`src/rtl/twos_to_signmag_pkg.sv`:
```
// Shared definitions for the bit-serial two's-complement to sign-magnitude decoder.
package twos_to_signmag_pkg;

  localparam int unsigned DEFAULT_WIDTH = 8;

  typedef enum logic [1:0] {
    IDLE  = 2'b00,
    SHIFT = 2'b01,
    DONE  = 2'b10
  } state_t;

endpackage : twos_to_signmag_pkg

```
`src/rtl/twos_to_signmag_if.sv`:
```
// Start/busy/done handshake and result bundle between the controller and the decoder.
interface twos_to_signmag_if
  import twos_to_signmag_pkg::*;
#(
  parameter int unsigned WIDTH = DEFAULT_WIDTH
);

  logic             decoder_start;
  logic [WIDTH-1:0] decoder_input;
  logic             decoder_busy;
  logic             decoder_done;
  logic             decoder_sign;
  logic [WIDTH-1:0] decoder_magnitude;
  logic             decoder_zero;
  logic             decoder_min;

  modport master (
    output decoder_start, decoder_input,
    input  decoder_busy, decoder_done, decoder_sign,
           decoder_magnitude, decoder_zero, decoder_min
  );

  modport slave (
    input  decoder_start, decoder_input,
    output decoder_busy, decoder_done, decoder_sign,
           decoder_magnitude, decoder_zero, decoder_min
  );

endinterface : twos_to_signmag_if

```
`src/rtl/twos_to_signmag_serial_negate_cell.sv`:
```
// One bit of serial negation: copy bits until the first one, then invert.
module serial_negate_cell (
  input  logic i_b,
  input  logic i_sign,
  input  logic i_found_one,
  output logic o_result,
  output logic o_found_one
);

  always_comb begin
    o_result    = i_sign ? (i_b ^ i_found_one) : i_b;
    o_found_one = i_sign ? (i_found_one | i_b) : i_found_one;
  end

endmodule : serial_negate_cell

```
`src/rtl/twos_to_signmag.sv`:
```
// Bit-serial two's-complement to sign-magnitude decoder, one bit per clock.
module twos_to_signmag
  import twos_to_signmag_pkg::*;
#(
  parameter int unsigned WIDTH = DEFAULT_WIDTH
) (
  input logic               decoder_clk,
  input logic               decoder_rst,
  twos_to_signmag_if.slave  bus
);

  localparam int unsigned      CNT_W   = (WIDTH > 2) ? $clog2(WIDTH) : 1;
  localparam logic [CNT_W-1:0] LAST    = CNT_W'(WIDTH - 1);
  localparam logic [WIDTH-1:0] MIN_MAG = {1'b1, {(WIDTH-1){1'b0}}};

  state_t           r_state;
  state_t           w_next_state;
  logic [WIDTH-1:0] r_shift;
  logic [WIDTH-1:0] r_acc;
  logic [CNT_W-1:0] r_cnt;
  logic             r_sign_cap;
  logic             r_found;
  logic [WIDTH-1:0] r_mag;
  logic             r_sign;
  logic             r_zero;
  logic             r_min;

  logic             w_res_bit;
  logic             w_found_next;
  logic             w_last;
  logic [WIDTH-1:0] w_acc_next;

  serial_negate_cell u_cell (
    .i_b         (r_shift[0]),
    .i_sign      (r_sign_cap),
    .i_found_one (r_found),
    .o_result    (w_res_bit),
    .o_found_one (w_found_next)
  );

  always_comb begin
    w_last     = (r_cnt == LAST);
    w_acc_next = {w_res_bit, r_acc[WIDTH-1:1]};
  end

  always_ff @(posedge decoder_clk) begin
    if (decoder_rst) r_state <= IDLE;
    else             r_state <= w_next_state;
  end

  always_comb begin
    w_next_state = r_state;
    unique case (r_state)
      IDLE:    if (bus.decoder_start) w_next_state = SHIFT;
      SHIFT:   if (w_last)            w_next_state = DONE;
      DONE:    w_next_state = IDLE;
      default: w_next_state = IDLE;
    endcase
  end

  always_comb begin
    bus.decoder_busy      = (r_state == SHIFT);
    bus.decoder_done      = (r_state == DONE);
    bus.decoder_sign      = r_sign;
    bus.decoder_magnitude = r_mag;
    bus.decoder_zero      = r_zero;
    bus.decoder_min       = r_min;
  end

  // zero/min are derived from the final magnitude: only input 0 gives a
  // positive zero, and only the most-negative input gives a negative 2^(W-1).
  always_ff @(posedge decoder_clk) begin
    if (decoder_rst) begin
      r_shift    <= '0;
      r_acc      <= '0;
      r_cnt      <= '0;
      r_sign_cap <= 1'b0;
      r_found    <= 1'b0;
      r_mag      <= '0;
      r_sign     <= 1'b0;
      r_zero     <= 1'b0;
      r_min      <= 1'b0;
    end else begin
      unique case (r_state)
        IDLE: begin
          if (bus.decoder_start) begin
            r_shift    <= bus.decoder_input;
            r_sign_cap <= bus.decoder_input[WIDTH-1];
            r_found    <= 1'b0;
            r_cnt      <= '0;
            r_acc      <= '0;
          end
        end
        SHIFT: begin
          r_shift <= r_shift >> 1;
          r_acc   <= w_acc_next;
          r_found <= w_found_next;
          r_cnt   <= r_cnt + CNT_W'(1);
          if (w_last) begin
            r_mag  <= w_acc_next;
            r_sign <= r_sign_cap;
            r_zero <= ~r_sign_cap & (w_acc_next == '0);
            r_min  <= r_sign_cap & (w_acc_next == MIN_MAG);
          end
        end
        default: ;
      endcase
    end
  end

endmodule : twos_to_signmag

```
`src/flat_wrapper.sv`:
```
// flat-port wrapper written by rule: the top's interface ports become plain ports
module twos_to_signmag_flat import twos_to_signmag_pkg::*;
#(
  parameter int unsigned WIDTH = DEFAULT_WIDTH
)
  (decoder_clk, decoder_rst, bus_decoder_start, bus_decoder_input, bus_decoder_busy, bus_decoder_done, bus_decoder_sign, bus_decoder_magnitude, bus_decoder_zero, bus_decoder_min);
  twos_to_signmag_if #(.WIDTH(WIDTH)) bus_i ();
  input logic decoder_clk;
  input logic decoder_rst;
  input wire logic [$bits(bus_i.decoder_start)-1:0] bus_decoder_start;
  input wire logic [$bits(bus_i.decoder_input)-1:0] bus_decoder_input;
  output wire logic [$bits(bus_i.decoder_busy)-1:0] bus_decoder_busy;
  output wire logic [$bits(bus_i.decoder_done)-1:0] bus_decoder_done;
  output wire logic [$bits(bus_i.decoder_sign)-1:0] bus_decoder_sign;
  output wire logic [$bits(bus_i.decoder_magnitude)-1:0] bus_decoder_magnitude;
  output wire logic [$bits(bus_i.decoder_zero)-1:0] bus_decoder_zero;
  output wire logic [$bits(bus_i.decoder_min)-1:0] bus_decoder_min;
  assign bus_i.decoder_start = bus_decoder_start;
  assign bus_i.decoder_input = bus_decoder_input;
  assign bus_decoder_busy = bus_i.decoder_busy;
  assign bus_decoder_done = bus_i.decoder_done;
  assign bus_decoder_sign = bus_i.decoder_sign;
  assign bus_decoder_magnitude = bus_i.decoder_magnitude;
  assign bus_decoder_zero = bus_i.decoder_zero;
  assign bus_decoder_min = bus_i.decoder_min;
  twos_to_signmag #(.WIDTH(WIDTH)) u_core (.decoder_clk(decoder_clk), .decoder_rst(decoder_rst), .bus(bus_i));
endmodule
```
`config.mk`:
```
export PLATFORM = ihp-sg13g2
export DESIGN_NAME = twos_to_signmag_flat
export DESIGN_NICKNAME = d
export VERILOG_FILES = /design/src/rtl/twos_to_signmag_pkg.sv /design/src/rtl/twos_to_signmag_if.sv /design/src/rtl/twos_to_signmag_serial_negate_cell.sv /design/src/rtl/twos_to_signmag.sv /design/src/flat_wrapper.sv
export SDC_FILE = /design/constraint.sdc
export NUM_CORES = 1
export LEC_CHECK = 0
export BUFFER_PORTS_ARGS = -buffer_cell sg13g2_buf_2
export CAP_MARGIN = 20
export CORE_MARGIN = 20
export CORE_UTILIZATION = 45
export DETAILED_ROUTE_END_ITERATION = 8
export PLACE_DENSITY = 0.71
export SYNTH_ARGS = -nofsm -noshare
export SYNTH_HDL_FRONTEND = slang
export SYNTH_SLANG_ARGS = --single-unit
```
`constraint.sdc`:
```
create_clock -name decoder_clk -period 1.3 [get_ports decoder_clk]
set_input_delay 0.065 -clock decoder_clk [delete_from_list [all_inputs] [get_ports decoder_clk]]
set_output_delay 0.065 -clock decoder_clk [all_outputs]
set_load 0.02 [all_outputs]
```
==> impl_metrics.ini, run 1 <==
[detailed_routing]
firstDrtPassIters = 4
first_iter_violations = 44
vias_per_cell = 5.146
drt.antenna.violating_nets = 0
wl_per_cell_um = 18.81
routed_wl_mm = 4.382
drc = 0
num_vias = 1199

[placement]
placed_cell_area_mm2 = 0.003239
dp.cells = 217
gp_congestion = 0.4631
post-place-ws_ns = 0.2298
hpwl_mm = 3.328
port-buffer-count = 23

[timing]
fin_crit_sh_pct = 82.49
final_hold_viol_count = 0
setup_violations = 0
rsz0062_at_grt = false
maxSlewViolCount = 0
worst_pin_slew_ns = 0.2841
worst_slack_ns = 0.2276
finClkSkew_ns = 0.004944
maxSlewHeadroom_pct = 88.67
fanout_violations = 0
whs_ns = 0.005071
min_period_ns = 1.072
setup-tns-final_ns = 0
fmax_ghz = 0.9325

[critical_path]
crit_path_top_delay_cell = dfrbpq_1
cp.required_ns = 1.40
cp_max_fo = 8
crit_chain = buf_1 -> nor2_2 -> or2_1 -> buf_1 -> a22oi_1 -> nor2_1
cp_slowest_stage_delay_ns = 0.23
crit_arrival_ns = 1.17
endpoint_kind = register
cp_common_cell = buf_1
rr_worst_depth = 6
start_kind = register
path_class = reg -> reg

[global_routing]
grt_use_total_pct = 4.588
antenna_found_initial = 0
grt_pass1_vias = 1230
grt_start_max_net_pins = 9
grt_pass1_wl_mm = 7.063
grt_overflow = 0

[synthesis]
ys_seq_area_share_pct = 55.42
synth_warnings = 1
synth_cell_type_count = 27
netlist_area_mm2 = 0.002918
synth_cells = 162
avgSynthCellArea_um2 = 18.01
postSynthRegisterBits = 33

[finish]
multi_input_area_mm2 = 0.001092
final_util_pct = 56.32
seq_area_mm2 = 0.001617
n_fill_cell = 354
area_growth_pct = 16.98
instances_no_fill = 233
final_area_mm2 = 0.003413
nets = 239
drive_gt1_share_pct = 16.31
antenna_cells = 0

[floorplan]
taps = 0
fp-row-count = 20
core_mm2 = 0.006060
die_w_um = 120.5
die_height_um = 120.5
initial_core_util_pct = 48.14
die-area_mm2 = 0.01453
io-pin-count = 24

[clock_network]
clk_latency_ns = 0.22
cts_root_buffer = buf_4
holdBufCountCts = 0
cts_tree = built
cts_sinks = 33
cts_buffer_depth = 2
path_clk_slew_ns = 0.04
htreeDepth = 3
numCtsBuffers = 9
postCtsSetupBuffers = 0

[min_path]
hold_class = in -> reg
whs_path_depth = 2

[outcome]
run_status = completed

[power]
power_mw = 2.042
leakagePower_nw = 175.8
peakVddDrop_v = 0.004090
cellPowerDensity_mw_per_mm2 = 598.3

[flow_run]
maxCapViolations = 0
==> cells in the mapped netlist <==
cell / n / area share, %
dfrbpq_1: 33 / 55
nor2_1: 33 / 8.2
nand2_1: 22 / 5.5
a21oi_1: 15 / 4.7
nor3_1: 10 / 3.1
a22oi_1: 9 / 3.3
mux2_1: 8 / 5.0
buf_8: 6 / 4.9
nand2b_1: 4 / 1.2
buf_1: 2 / 0.50
buf_4: 2 / 1.0
nor2b_1: 2 / 0.62
o21ai_1: 2 / 0.62
dlygate4sd1_1: 1 / 0.50
inv_2: 1 / 0.25
nand2_2: 1 / 0.37
nand3_1: 1 / 0.31
nand4_1: 1 / 0.37
nor2_2: 1 / 0.37
nor3_2: 1 / 0.56
nor4_2: 1 / 0.75
or2_1: 1 / 0.31
or3_1: 1 / 0.44
or4_1: 1 / 0.50
tiehi: 1 / 0.25
xnor2_1: 1 / 0.50
xor2_1: 1 / 0.50
==> registers in the layout (all words and copies together), names as in the netlist, 2 cells and up <==
signal / flops
u_core.bus.decoder_magnitude: 8
u_core.r_shift: 8
u_core.r_acc: 7
u_core.r_cnt: 3
u_core.r_state: 2
==> area by class of cell <==
| type | count | area share, % |
|---|---|---|
| clock buffer | 9 | 3.828 |
| clock inverter | 7 | 1.116 |
| inverter | 1 | 0.2127 |
| multi-input combinational | 116 | 32.00 |
| sequential | 33 | 47.37 |
| tie | 33 | 7.018 |
| timing repair buffer | 34 | 8.453 |
==> cell usage in the layout, fill, tap and decap left out, types with 2 or more instances in the layout <==
cell      count
nor3_1       10
tiehi        33
nor2_1       33
nor2b_1       2
buf_4         9
mux2_1        8
dfrbpq_1     33
buf_1        11
nand2_1      22
o21ai_1       2
a21oi_1      15
buf_2        23
inv_1         7
a22oi_1       9
nand2b_1      3
==> per-layer routing <==
| layer | wire (um) | GRT usage (%) | vias up | part of all wire (%) |
|---|---|---|---|---|
| Metal3 | 1958 | 7.358 | 6 | 45 |
| Metal1 | - | - | 674 | - |
| Metal4 | 25 | 0 | 0 | 0.57 |
| Metal2 | 2398 | 11.50 | 519 | 55 |
| Metal5 | 0 | 0 | - | 0 |
==> timing repair <==
| item | 4_1_cts | 5_1_grt |
|---|---|---|
| gates resized for setup | 0 | 1 |
| hold endpoints to repair | 0 | 0 |
| setup endpoints to repair | 0 | 1 |
==> path summary, 6_finish.rpt <==
path / start / endpoint / slack (ns)
max reg2reg: u_core.r_state[0]$_SDFFE_PP0P_ / u_core.r_acc[5]$_SDFFE_PP0P_ / 0.23
max: u_core.r_state[0]$_SDFFE_PP0P_ / u_core.r_acc[5]$_SDFFE_PP0P_ / 0.23
min reg2reg: u_core.bus.decoder_min$_SDFFE_PP0P_ / u_core.bus.decoder_min$_SDFFE_PP0P_ / 0.30
min: decoder_rst / u_core.bus.decoder_min$_SDFFE_PP0P_ / 0.005
==> power breakdown <==
part,internal (mW),total [mW],switching [mW]
Clock,0.269,0.519,0.249
Sequential,1.40,1.42,0.0142
Combinational,0.0451,0.105,0.0604
==> critical path, delay by kind of cell (launching register included) <==
kind                   cells  cell delay (ns)
AOI/OAI and AO/OA          1             0.08
buffers and inverters      2             0.31
and+or+nand+nor            3             0.31
DFF                        1             0.23
==> cells by family after synthesis <==
logic type | share of synthesized area, %
AND/OR/NAND/NOR | 22.64
other | 0.2488
multiplexers | 4.976
XOR/XNOR | 0.9951
buffers and inverters | 7.090
AO/OA/AOI/OAI | 8.634
flip-flops | 55.42
(Power assumes the default switching activity.)
==> run 2: changes to the inputs <==
==> constraint.sdc (replaced) <==
create_clock -name decoder_clk -period 1 [get_ports decoder_clk]
set_input_delay 0.05 -clock decoder_clk [delete_from_list [all_inputs] [get_ports decoder_clk]]
set_output_delay 0.05 -clock decoder_clk [all_outputs]
set_load 0.02 [all_outputs]
==> impl_metrics.ini, run 2 (synthesized netlist as in run 1, its figures left out) <==
[detailed_routing]
wl_per_cell_um = 19.95
num_vias = 1253
firstDrtPassIters = 4
drc = 0
first_iter_violations = 55
routed_wl_mm = 4.807
vias_per_cell = 5.199
drt.antenna.violating_nets = 0

[clock_network]
postCtsSetupBuffers = 0
cts_sinks = 33
clk_latency_ns = 0.22
htreeDepth = 3
cts_buffer_depth = 2
numCtsBuffers = 9
path_clk_slew_ns = 0.04
cts_tree = built
cts_root_buffer = buf_4

[timing]
maxSlewViolCount = 0
maxSlewHeadroom_pct = 93.57
finClkSkew_ns = 0.005904
setup_violations = 0
worst_slack_ns = 0.08134
setup-tns-final_ns = 0
worst_pin_slew_ns = 0.1613
fmax_ghz = 1.089
min_period_ns = 0.9187
whs_ns = 0.03617
rsz0062_at_grt = false
final_hold_viol_count = 0
fin_crit_sh_pct = 91.87
fanout_violations = 0

[flow_run]
maxCapViolations = 0

[critical_path]
r2r_start = u_core.r_cnt[0]$_SDFFE_PP0P_
path_depth = 5
critPathCapture = u_core.bus.decoder_zero$_SDFFE_PP0P_
r2r_slack_ns = 0.08
cp_slowest_stage_delay_ns = 0.22
path_class = reg -> reg
cp.required_ns = 1.09
crit_arrival_ns = 1.01
r2r-end = u_core.bus.decoder_zero$_SDFFE_PP0P_
rr_worst_depth = 5
setup.worst_path.start = u_core.r_cnt[0]$_SDFFE_PP0P_
path_buf_inv = 1
crit_family = simple AND/OR/NAND/NOR gates
crit_path_top_delay_cell = dfrbpq_1
cp_max_fo = 5
start_kind = register
endpoint_kind = register
crit_chain = nand2_2 -> nor3_2 -> buf_1 -> nand3_1 -> a21oi_1

[floorplan]
taps = 0
die-area_mm2 = 0.01453
die_w_um = 120.5
core_mm2 = 0.006060
die_height_um = 120.5
io-pin-count = 24
fp-row-count = 20
initial_core_util_pct = 48.14

[placement]
port-buffer-count = 23
gp_congestion = 0.4629
post-place-ws_ns = 0.05066
hpwl_mm = 3.694

[global_routing]
grt_pass1_vias = 1388
grt_start_max_net_pins = 9
antenna_found_initial = 0
grt_use_total_pct = 5.084
grt_pass1_wl_mm = 7.948
grt_overflow = 0

[finish]
antenna_cells = 0
n_fill_cell = 347
nets = 247
area_growth_pct = 19.78
most-common-layout-cells = nor2_1, tiehi, dfrbpq_1
drive_gt1_share_pct = 18.26
final_util_pct = 57.66

[min_path]
hold_class = in -> reg

[power]
cellPowerDensity_mw_per_mm2 = 767.6
leakagePower_nw = 172.4
peakVddDrop_v = 0.003398

[outcome]
run_status = completed
-- run 2: changes by cell type in the layout (fill, tap and decap cells not counted) --
cell           delta
buf_2             +3
nand2_2           +1
buf_1             +3
nand2_1           -1
dlygate4sd3_1     +1
dfrbpq_2          +2
nand2b_2          -1
buf_4             +1
dfrbpq_1          -2
nand2b_1          +1
-- run 2: layout make-up --
| class | instances | area, um^2 | share of cell area, % |
|---|---|---|---|
| Clock inverter | 7 | 38.10 | 1.090 |
| Tie cell | 33 | 239.5 | 6.854 |
| Multi-Input combinational cell | 116 | 1090 | 31.20 |
| Clock buffer | 9 | 130.6 | 3.738 |
| Inverter | 1 | 7.258 | 0.2077 |
| Sequential cell | 33 | 1620 | 46.37 |
| Timing Repair Buffer | 42 | 368.3 | 10.54 |
-- run 2: where the power goes --
| part | total, mW | internal (mW) | switching [mW] |
|---|---|---|---|
| clock | 0.689 | 0.350 | 0.339 |
| combinational | 0.149 | 0.0659 | 0.0827 |
| sequential | 1.84 | 1.83 | 0.0189 |
-- run 2: what timing repair did --
action,4_1_cts,5_1_grt
endpoints found under the hold margin,1,0
hold buffers,1,0
endpoints found under the setup margin,0,13
gates resized for setup,0,4
-- run 2: worst min path at each step --
stage                         start                                           end  slack [ns]  cells after the start
2_1_floorplan  bus_decoder_input[7]                u_core.r_shift[7]$_SDFFE_PP0P_        0.17                      2
3_3_place_gp            decoder_rst  u_core.bus.decoder_magnitude[5]$_SDFFE_PP0P_        0.21                      2
3_5_place_dp            decoder_rst  u_core.bus.decoder_magnitude[5]$_SDFFE_PP0P_        0.21                      2
4_1_cts        bus_decoder_input[7]                u_core.r_sign_cap$_SDFFE_PP0P_        0.03                      3
5_1_grt        bus_decoder_input[7]                u_core.r_shift[7]$_SDFFE_PP0P_        0.04                      3
6_report       bus_decoder_input[7]                u_core.r_sign_cap$_SDFFE_PP0P_        0.04                      3
-- run 2: per-stage QoR --
step | total power [mW] | area, um^2 | std cells
floorplan | 1.979 | 3150 | 194
global placement | 2.006 | 3300 | 224
global route | 2.780 | 3495 | 241
CTS | 2.696 | 3485 | 241
detailed placement | 2.009 | 3300 | 224
finish | 2.682 | 3495 | 241
-- run 2: worst reg2reg max path: cells and delay by family (launching register included) --
| kind | cells | stage delay [ns] |
|---|---|---|
| AND/OR/NAND/NOR | 3 | 0.35 |
| flip-flops | 1 | 0.22 |
| buffers and inverters | 1 | 0.13 |
| AO/OA/AOI/OAI | 1 | 0.10 |
-- run 2: routing by layer --
metal	track usage, %	wire (um)	vias to the layer above
Metal1	-	-	695
Metal5	0	0	-
Metal4	0	61	0
Metal2	12.77	2639	542
Metal3	8.137	2105	16
==> run 3: changes to the inputs <==
--- a/config.mk
+++ b/config.mk
@@ -5,12 +5,13 @@
 export SDC_FILE = /design/constraint.sdc
 export NUM_CORES = 1
 export LEC_CHECK = 0
+export ABC_AREA = 1
 export BUFFER_PORTS_ARGS = -buffer_cell sg13g2_buf_2
 export CAP_MARGIN = 20
 export CORE_MARGIN = 20
 export CORE_UTILIZATION = 45
 export DETAILED_ROUTE_END_ITERATION = 8
-export PLACE_DENSITY = 0.71
+export PLACE_DENSITY = 0.72
 export SYNTH_ARGS = -nofsm -noshare
 export SYNTH_HDL_FRONTEND = slang
 export SYNTH_SLANG_ARGS = --single-unit
==> impl_metrics.ini, run 3 <==
[global_routing]
grt_overflow = 0
grt_use_total_pct = 5.089
grt_pass1_wl_mm = 7.804
busiest_layer = Metal2
grt_start_max_net_pins = 9
grt_use_metal3_pct = 7.497
grt_use_metal4_pct = 0
use_metal2_pct = 13.65
antenna_found_initial = 0
grt_pass1_vias = 1342

[detailed_routing]
routed_wl_mm = 4.876
drt.antenna.violating_nets = 0
first_iter_violations = 73
wl_per_cell_um = 19.90
num_vias = 1283
drc = 0
vias_per_cell = 5.237
firstDrtPassIters = 4

[timing]
finClkSkew_ns = 0.004278
final_hold_viol_count = 0
worst_pin_slew_ns = 0.1665
maxSlewHeadroom_pct = 93.36
min_period_ns = 0.9766
fanout_violations = 0
maxSlewViolCount = 0
whs_ns = 0.03823
worst_slack_ns = 0.02339
setup_violations = 0
fmax_ghz = 1.024
fin_crit_sh_pct = 97.66

[clock_network]
cts_buffer_depth = 2
htreeDepth = 3
cts_tree = built
clk_latency_ns = 0.22
cts_sinks = 33
numCtsBuffers = 9
path_clk_slew_ns = 0.04
cts_root_buffer = buf_4

[synthesis]
postSynthRegisterBits = 33
avgSynthCellArea_um2 = 16.57
synth_top_area_share_pct = 59.49
synth_area_leaders = dfrbpq_1, a21oi_1, o21ai_1, nor2_1, nand2_1
ys_seq_area_share_pct = 59.49
netlist_area_mm2 = 0.002718
synth_cells = 164
synth_cell_type_count = 20
yosysTopAreaCell = dfrbpq_1
synth_warnings = 1
synth-main-ff-cell = dfrbpq_1
synth_most_common_cell = dfrbpq_1
yosys-top-cells-count = dfrbpq_1, a21oi_1, nor2_1

[critical_path]
rr_worst_depth = 5
cp.required_ns = 1.10
cp_max_fo = 8
path_depth = 5
path_class = reg -> reg
endpoint_kind = register
crit_family = simple AND/OR/NAND/NOR gates
crit_chain = nand3_1 -> nor2_2 -> buf_2 -> o21ai_1 -> a21oi_1
start_kind = register
r2r_start = u_core.r_cnt[0]$_SDFFE_PP0P_
cp_slowest_stage_delay_ns = 0.23
crit_path_top_delay_cell = dfrbpq_1
crit_arrival_ns = 1.07
path_buf_inv = 1
setup.worst_path.start = u_core.r_cnt[0]$_SDFFE_PP0P_

[power]
cellPowerDensity_mw_per_mm2 = 786.5
power_mw = 2.684
p_comb_share_pct = 5.6
swShare_pct = 16.59
p_seq_share_pct = 69.0
clkPwrFrac_pct = 25.4
peakVddDrop_v = 0.007127
p_int_mw = 2.239
leakagePower_nw = 147.6
switching_power_uw = 445.4

[finish]
drive_gt1_share_pct = 17.55
seq_area_mm2 = 0.001618
most-common-layout-cells = tiehi, dfrbpq_1, a21oi_1
multi_input_area_um2 = 936.2
final_common_cell = tiehi
nets = 251
antenna_cells = 0
n_fill_cell = 300
area_growth_pct = 25.57

[placement]
port-buffer-count = 23
post-place-ws_ns = 0.03151
gp_congestion = 0.4822
hpwl_mm = 3.774

[outcome]
run_status = completed

[floorplan]
io-pin-count = 24
taps = 0
die_height_um = 117.7
core_mm2 = 0.005550
die_w_um = 117.7
initial_core_util_pct = 48.97
fp-row-count = 19
die-area_mm2 = 0.01386

[flow_run]
maxCapViolations = 0

[min_path]
hold_start = bus_decoder_input[1]
hold_class = in -> reg
whs_path_depth = 3
## run 3: cell types whose count changed after synthesis, sizes merged, moves of 2 or more
cell and change:
a22oi -2, mux2 -8, nand2 -7, inv +15
nand3 +6, nand2b -3, nor2b +5, a21oi +15
o21ai +15, buf -3, nor2 -15, nor3 -9
## run 3: area by class of cell
cell class / count / share of cell area (%)
Inverter: 16 / 2.818
Clock inverter: 7 / 1.116
Tie cell: 33 / 7.018
Multi-Input combinational cell: 107 / 27.43
Sequential cell: 33 / 47.42
Timing Repair Buffer: 40 / 10.37
Clock buffer: 9 / 3.828
## run 3: logic make-up after synthesis
group                  synth area share [%]
AO/OA/AOI/OAI                         18.48
AND/OR/NAND/NOR                       15.42
buffers and inverters                 5.808
other                                0.2670
flip-flops                            59.49
XOR/XNOR                             0.5341
## run 3: worst reg2reg max path: cells and delay by family (launching register included)
kind,cells,stage delay [ns]
DFF,1,0.23
AOI/OAI and AO/OA,2,0.15
and+or+nand+nor,2,0.31
buffers and inverters,1,0.16
## run 3: timing repair
item	4_1_cts	5_1_grt
gates resized for setup	0	5
endpoints found under the hold margin	4	0
endpoints found under the setup margin	0	11
setup buffers	0	3
hold buffers	1	0
## run 3: layer usage
| metal | routed length [um] | vias up |
|---|---|---|
| Metal1 | - | 696 |
| Metal2 | 2801 | 551 |
| Metal3 | 1890 | 36 |
| Metal4 | 184 | 0 |
| Metal5 | 0 | - |
## run 3: worst paths after layout
path                                                       end  slack [ns]
hold reg to reg                   u_core.r_cnt[2]$_SDFFE_PP0P_        0.30
hold / removal                  u_core.r_shift[1]$_SDFFE_PP0P_        0.04
setup reg to reg  u_core.bus.decoder_magnitude[1]$_SDFFE_PP0P_        0.02
setup / recovery  u_core.bus.decoder_magnitude[1]$_SDFFE_PP0P_        0.02
## run 3: stage by stage
step,area (um^2),util (%),cells,setup TNS (ns)
2_1_floorplan,2950,-,196,0
3_3_place_gp,3193,57.54,225,0
3_5_place_dp,3193,57.54,225,0
4_1_cts,3378,60.87,242,0
5_1_grt,3413,61.49,245,-0.1484
6_report,3413,61.49,245,0
## run 3: power by group through the flow
stage          Sequential, mW  Clock (mW)  Combinational [mW]
2_1_floorplan            1.86           0              0.0993
5_1_grt                  1.85       0.751               0.171
6_report                 1.85       0.682               0.151
3_5_place_dp             1.87           0               0.143
4_1_cts                  1.85       0.699               0.145
3_3_place_gp             1.87           0               0.137
